[src/rtl/gb_pkg.sv]
// Shared Game Boy bus definitions: DMA state encoding, read-select encoding
// and the fixed address map constants used by the OAM DMA arbiter.
package gb_pkg;

   typedef enum logic [1:0] {
      ST_IDLE  = 2'd0,
      ST_START = 2'd1,
      ST_RUN   = 2'd2
   } dma_state_t;

   typedef enum logic [1:0] {
      SEL_BUS = 2'd0,
      SEL_SRC = 2'd1,
      SEL_FF  = 2'd2
   } rd_sel_t;

   localparam logic [15:0] DMA_REG_ADDR = 16'hff46;
   localparam logic [15:0] HRAM_LO      = 16'hff80;
   localparam logic [15:0] HRAM_HI      = 16'hfffe;
   localparam int          OAM_LEN      = 160;
   localparam logic [7:0]  ECHO_BASE    = 8'he0;

endpackage

[src/rtl/oam_dma.sv]
// OAM DMA controller and CPU bus arbiter: copies LENGTH bytes from page
// {src, 00} into the ppu sprite table while fencing the CPU off to HRAM.
//
// state | meaning
// IDLE  | CPU owns the bus; wr_pend marks the trailing OAM write cycle
// START | one dead cycle after the trigger, CPU limited to HRAM
// RUN   | DMA reads {page, idx} each cycle, writes the previous byte to OAM
module oam_dma
   import gb_pkg::*;
#(
   parameter int          LENGTH   = OAM_LEN,
   parameter logic [15:0] REG_ADDR = DMA_REG_ADDR
) (
   input  logic        clockgb,
   input  logic        reset,
   input  logic [15:0] address,
   input  logic [7:0]  indata,
   output logic [7:0]  outdata,
   input  logic        load,
   input  logic        store,
   output logic [15:0] bus_address,
   output logic [7:0]  bus_indata,
   input  logic [7:0]  bus_outdata,
   output logic        bus_load,
   output logic        bus_store,
   output logic [7:0]  oam_address,
   output logic [7:0]  oam_indata,
   output logic        oam_store,
   output logic        busy
);

   localparam logic [7:0] LAST_IDX = 8'(LENGTH - 1);

   dma_state_t state, state_nxt;
   rd_sel_t    rd_sel;
   logic [7:0] src;
   logic [7:0] idx;
   logic       wr_pend;

   logic       trig;
   logic       cpu_reg;
   logic       cpu_hram;
   logic [7:0] page;

   assign cpu_reg  = (address == REG_ADDR);
   assign cpu_hram = (address >= HRAM_LO) && (address <= HRAM_HI);
   assign trig     = store && cpu_reg;
   assign busy     = (state != ST_IDLE) || wr_pend;
   // Pages E0-FF alias the C0-DF work RAM, as on the real echo region.
   assign page     = (src < ECHO_BASE) ? src : (src - 8'h20);

   always_comb begin
      state_nxt = state;
      case (state)
         ST_IDLE:  state_nxt = ST_IDLE;
         ST_START: state_nxt = ST_RUN;
         ST_RUN:   if (idx == LAST_IDX) state_nxt = ST_IDLE;
         default:  state_nxt = ST_IDLE;
      endcase
      if (trig) state_nxt = ST_START;
   end

   always_ff @(posedge clockgb or posedge reset) begin
      if (reset) begin
         state   <= ST_IDLE;
         src     <= 8'h00;
         idx     <= 8'h00;
         wr_pend <= 1'b0;
      end else begin
         state <= state_nxt;
         if (trig) begin
            src     <= indata;
            idx     <= 8'h00;
            wr_pend <= 1'b0;
         end else begin
            case (state)
               ST_RUN: begin
                  idx     <= idx + 8'd1;
                  wr_pend <= 1'b1;
               end
               ST_IDLE: wr_pend <= 1'b0;
               default: wr_pend <= wr_pend;
            endcase
         end
      end
   end

   always_ff @(posedge clockgb or posedge reset) begin
      if (reset) begin
         rd_sel <= SEL_BUS;
      end else if (load) begin
         if (cpu_reg)
            rd_sel <= SEL_SRC;
         else if (busy && !cpu_hram)
            rd_sel <= SEL_FF;
         else
            rd_sel <= SEL_BUS;
      end
   end

   always_comb begin
      bus_address = address;
      bus_indata  = indata;
      bus_load    = load  && !cpu_reg;
      bus_store   = store && !cpu_reg;
      if (state == ST_RUN) begin
         bus_address = {page, idx};
         bus_load    = 1'b1;
         bus_store   = 1'b0;
      end else if (busy) begin
         bus_load    = load  && cpu_hram;
         bus_store   = store && cpu_hram;
      end
   end

   // A trigger landing on a pending write drops that byte.
   assign oam_store   = wr_pend && !trig;
   assign oam_address = wr_pend ? (idx - 8'd1) : 8'h00;
   assign oam_indata  = wr_pend ? bus_outdata : 8'h00;

   always_comb begin
      outdata = bus_outdata;
      case (rd_sel)
         SEL_SRC: outdata = src;
         SEL_FF:  outdata = 8'hff;
         default: outdata = bus_outdata;
      endcase
   end

endmodule

[config.mk]
export PLATFORM = ihp-sg13g2
export DESIGN_NAME = oam_dma
export DESIGN_NICKNAME = d
export VERILOG_FILES = /design/src/rtl/gb_pkg.sv /design/src/rtl/oam_dma.sv
export SDC_FILE = /design/constraint.sdc
export NUM_CORES = 1
export LEC_CHECK = 0
export BUFFER_PORTS_ARGS = -buffer_cell sg13g2_buf_2
export CORE_UTILIZATION = 40
export DETAILED_ROUTE_END_ITERATION = 7
export HOLD_SLACK_MARGIN = 0.02
export PLACE_DENSITY = 0.7
export SLEW_MARGIN = 20
export SYNTH_ARGS = -nofsm -noshare
export SYNTH_HDL_FRONTEND = slang
export SYNTH_SLANG_ARGS = --single-unit
[constraint.sdc]
create_clock -name clockgb -period 1.58 [get_ports clockgb]
set_input_delay 0.079 -clock clockgb [delete_from_list [all_inputs] [get_ports clockgb]]
set_output_delay 0.079 -clock clockgb [all_outputs]
set_load 0.01 [all_outputs]
# Word level (Yosys, flattened, before mapping)
# Cells that the tools add are included.
[op_classes]
reduce_logical = 16
order_cmp = 3
mux = 18
n_eq_ne = 7
addsub = 3
[ops]
columns = ["operator", "n"]
rows = [
  ["2-to-1 mux 8 bit", 5],
  ["equality test 16 bit (second input constant)", 1],
  ["greater-or-equal comparator 16 bit (second input constant)", 1],
  ["<= comparator 16 bit (second input constant)", 1],
  ["2-to-1 mux 16 bit", 1],
  ["one-hot mux 8 bit (2 select lines)", 1],
  ["adder 8 x 1 -> 8 bit (second input constant)", 1],
  ["equality test 8 bit (second input constant)", 1],
  ["logical AND 1 bit", 8],
  ["< comparator 8 bit (second input constant)", 1],
  ["2-to-1 mux 2 bit", 4],
  ["subtractor 8 x 1 -> 8 bit (second input constant)", 1],
  ["subtractor 8 x 6 -> 8 bit (second input constant)", 1],
  ["2-to-1 mux 1 bit", 5],
  ["equality test 2 x 1 -> 1 bit (second input constant)", 2],
  ["equality test 2 bit (second input constant)", 2],
  ["one-hot mux 2 bit (2 select lines)", 1],
  ["nonzero test 2 bit", 2],
  ["logical NOT 1 bit", 3],
  ["inequality test 3 bit (second input constant)", 1],
  ["nonzero test 3 bit", 1],
  ["logical NOT 2 bit", 1],
  ["one-hot mux 1 bit (2 select lines)", 1],
  ["logical OR 1 bit", 1],
]
[word_totals]
in_bits = 36
word_cells = 52
output_inout_bits = 52
register_bits = 21

# Depth between registers and ports, before layout
[depth]
ltp_word = 6
depth_mapped = 5
ltp_nobuf = 4

# Worst setup path before layout
# OpenSTA, ideal clock, no wires.
[synth_timing]
path_type = "register to output"
from = "register state[0]"
to = "output bus_address[10]"
n_path_buf = 2
path_stages_with_launch = 5
t_required_ns = 1.501
path_slack_ns = 0.590
t_arrival_ns = 0.911
cell_sequence = "dfrbpq_1 nand2b_1 buf_1 buf_1 mux2_1"
[synth_between]
elab_chain_len = 2
[synth_lines]
columns = ["element", "line", "rtl"]
rows = [
  ["start: declaration", "oam_dma.sv:34", "dma_state_t state, state_nxt;"],
  ["start signal: assignment", "oam_dma.sv:70", "state <= state_nxt;"],
  ["equality test 2 bit", "oam_dma.sv:106", "if (state == ST_RUN) begin"],
  ["2-to-1 mux 16 bit", "oam_dma.sv:106", ""],
  ["end: declaration", "oam_dma.sv:21", "output logic [15:0] bus_address,"],
]
# No other way between the ends.

# Final worst setup path
[layout_timing]
from = "register state[0]"
to = "output bus_address[11]"
# Same word-level chain as after synthesis.

==> out/qor.tcl <==
set qor(fin_skew_ps) 4.33
set qor(globalRouteOverflowTotal) 0
set qor(cts_made_buffers) 5
set qor(mappedNetlistNets) 240
set qor(fin_nets) 327
set qor(grt_max_degree) 9
set qor(track_usage_pct) 7.11
set qor(timing.final.crit_period_ps) 1270
set qor(cts_max_level) 2
set qor(top_usage_layer_grt) {Metal2}
set qor(setup.worst_path.class) {flip-flop to output port}
set qor(final_core_utilization_pct) 52.6
set qor(core_area_sq_mm) 0.00699
set qor(metal3_usage_pct) 11.6
set qor(clkLatencyLatePin_ps) 190
set qor(area.growth.synth_to_final_pct) 28.4
set qor(finalCritPeriodShare_pct) 80.5
set qor(synth_area_sq_mm) 0.00286
set qor(rrSetupSlack_ps) 430
set qor(cts_setup_buffers) 0
set qor(initial_utilization_pct) 41.0
set qor(first_global_vias) 1709
set qor(portBuffers) 87
set qor(ant_cells) 0
set qor(remaining_drc_errors) 0
set qor(floorplan.tapcells) 0
set qor(required_ps) 1500
set qor(cellPowerDensity_mw_per_mm2) 291
set qor(worstHoldPathCells) 2
set qor(drt-pass1-iter-count) 4
set qor(n_fill_cell) 414
set qor(gr_metal2_demand_resource_pct) 17.5
set qor(post_route_cells_drive_above_1_share_pct) 32.5
set qor(stdcell_area_sq_mm) 0.00368
set qor(cts.clk_slew.worst_paths_ps) 40
set qor(floorplan.die_area_sq_mm) 0.0143
set qor(ff_latch_area_sq_mm) 0.00103
set qor(max_slew.worst_pin.slew_ps) 368
set qor(grt_use_metal4_pct) 0
set qor(totalWireLength_um) 7400
set qor(finalSetupTns_ps) 0
set qor(unrepaired_setup_endpoints_after_global_routing) {no}
set qor(end_kind) {output port}
set qor(finalMaxSlewViolations) 0
set qor(postSynthCellCount) 204
set qor(layout_common_cells) {89 x sg13g2_buf_2, 28 x sg13g2_nor2_1, 24 x sg13g2_a21oi_1}
set qor(hold_path_class) {input port to flip-flop}
set qor(synth.lib_cells_used.distinct) 27
set qor(clock_path_buffers) 2
set qor(detail_route.wl_per_cell_um) 25.3
set qor(synthesis.area_per_instance_sq_um) 14.0
set qor(dr.first_iter.drc_count) 70
set qor(number_of_antenna_violations_at_the_first_check_in_global_routing) 0
set qor(setup-violations-final) 0
set qor(synth_seq_area_share_pct) 35.9
set qor(crit-reg2reg-launch) {state[0]$_DFFE_PP0P_}
set qor(top_level_ports) 88
set qor(drv_fanout) 0
set qor(arrival_ps) 1190
set qor(area_of_combinational_cells_with_multiple_inputs_sq_mm) 0.00163
set qor(maxCapViolations) 0
set qor(path_cells) {nand2b_1 -> buf_1 -> mux2_1 -> buf_2}
set qor(cellLeakagePower_uw) 0.227
set qor(finalHoldViolCount) 0
set qor(clk_root_buffer_cell) {sg13g2_buf_4}
set qor(reg2reg_depth) 5
set qor(ant_nets) 0
set qor(number_of_cell_rows) 22
set qor(cts_repair_resize_count) 0
set qor(place_congestion) 0.520
set qor(vias) 1614
set qor(slowest_stage) {sg13g2_dfrbpq_1}
set qor(vias_per_cell) 5.53
set qor(timing.rr.end) {idx[7]$_DFFE_PP0P_}
set qor(timing.critical_path.fanout_max) 7
set qor(crit_path_max_incr_delay_ps) 250
set qor(chipHeight_um) 120
set qor(layout_commonest_cell) {sg13g2_buf_2}
set qor(status) {finished, final reports clean}
set qor(die_x_um) 120
set qor(hpwlAfterDp_um) 6170
set qor(grt_first_pass_wirelength_um) 11500
set qor(timing.hold.worst.start) {indata[6]}
set qor(achievable-frequency_ghz) 0.786
set qor(synth_seq_cells) 21
set qor(clock_sinks) 21
set qor(cts_tree) {built}
set qor(cts_hold_buffers) 0
set qor(dpl_cell_area_sq_mm) 0.00359
set qor(ir_worst_vdd_uv) 1520
set qor(worst_hold_path.endpoint) {src[6]$_DFFE_PP0P_}
set qor(start_kind) {flip-flop}
set qor(synth.yosys.warnings) 1
set qor(slew_headroom_pct) 85.3
==> area by class of cell <==
cell class | instances | share of cell area [%]
clock buffers | 5 | 1.97
flip-flops and latches | 21 | 28.0
inverters | 10 | 1.48
repair buffers | 98 | 23.7
clock inverters | 3 | 0.444
multi-input cells | 155 | 44.4
==> how the worst max path moves through the flow <==
stage / from / end / slack, ps / cells past startpoint
3_3_place_gp: address[6] / src[3]$_DFFE_PP0P_ / 390 / 6
4_1_cts: state[0]$_DFFE_PP0P_ / bus_address[11] / 280 / 4
3_5_place_dp: address[6] / src[2]$_DFFE_PP0P_ / 320 / 6
6_report: state[0]$_DFFE_PP0P_ / bus_address[11] / 310 / 4
5_1_grt: state[0]$_DFFE_PP0P_ / bus_address[11] / 220 / 4
2_1_floorplan: state[0]$_DFFE_PP0P_ / bus_address[10] / 590 / 4
==> report_power, final <==
| group | switching [uW] | internal [uW] |
|---|---|---|
| Clock | 123 | 122 |
| Combinational | 63.8 | 66.6 |
| Sequential | 3.74 | 692 |
| Total | 190 | 881 |
==> Yosys cell counts <==
cell type	number	area, sq um
sg13g2_nand3b_1	2	25.4
sg13g2_nor4_1	4	43.5
sg13g2_nand2b_1	2	18.1
sg13g2_nand4_1	4	43.5
sg13g2_a21o_1	1	12.7
sg13g2_a21oi_1	24	218
sg13g2_xnor2_1	8	116
sg13g2_nand3_1	2	18.1
sg13g2_nor3_1	5	45.4
sg13g2_and2_1	8	72.6
sg13g2_xor2_1	3	43.5
sg13g2_or4_1	1	14.5
sg13g2_buf_8	1	23.6
sg13g2_or2_1	2	18.1
sg13g2_nor3_2	1	16.3
sg13g2_nor2b_1	12	109
sg13g2_and4_1	1	14.5
sg13g2_buf_1	16	116
sg13g2_dfrbpq_1	21	1030
sg13g2_nor2_1	28	203
sg13g2_inv_1	10	54.4
sg13g2_mux2_1	21	381
sg13g2_o21ai_1	11	99.8
sg13g2_and3_1	1	12.7
sg13g2_buf_2	1	9.07
sg13g2_or3_1	1	12.7
sg13g2_nand2_1	13	94.3
==> per-stage QoR <==
step                total power, uW  hold slack, ps  instances  worst slack [ps]
finish                         1070            88.4        292               308
detailed placement              835             280        284               319
global placement                834             278        284               386
global route                   1110            84.8        292               215
CTS                            1080            80.5        292               284
floorplan                       759             192        204               590
==> cells by family after synthesis <==
family          count (synthesis)  synth area share, %
simple gates                   87                 26.6
compound gates                 36                 11.5
buf+inv                        28                 7.09
mux                            21                 13.3
flops                          21                 35.9
xor+xnor                       11                 5.57
==> worst max-delay path, delay by kind of cell, from the launching register on <==
kind | cells | cell delay, ps
buffers and inverters | 2 | 340
DFF | 1 | 250
muxes | 1 | 220
and+or+nand+nor | 1 | 200
==> sequential cells by signal (all words and copies together) (netlist names) <==
signal   flops
wr_pend      1
idx          8
src          8
rd_sel       2
state        2
==> metal layers <==
| metal | wire [um] | part of all wire (%) | up-vias |
|---|---|---|---|
| Metal2 | 3910 | 53 | 728 |
| Metal5 | 0 | 0 | - |
| Metal3 | 3430 | 46 | 14 |
| Metal1 | - | - | 872 |
| Metal4 | 60 | 0.81 | 0 |
(Power assumes the default switching activity.)
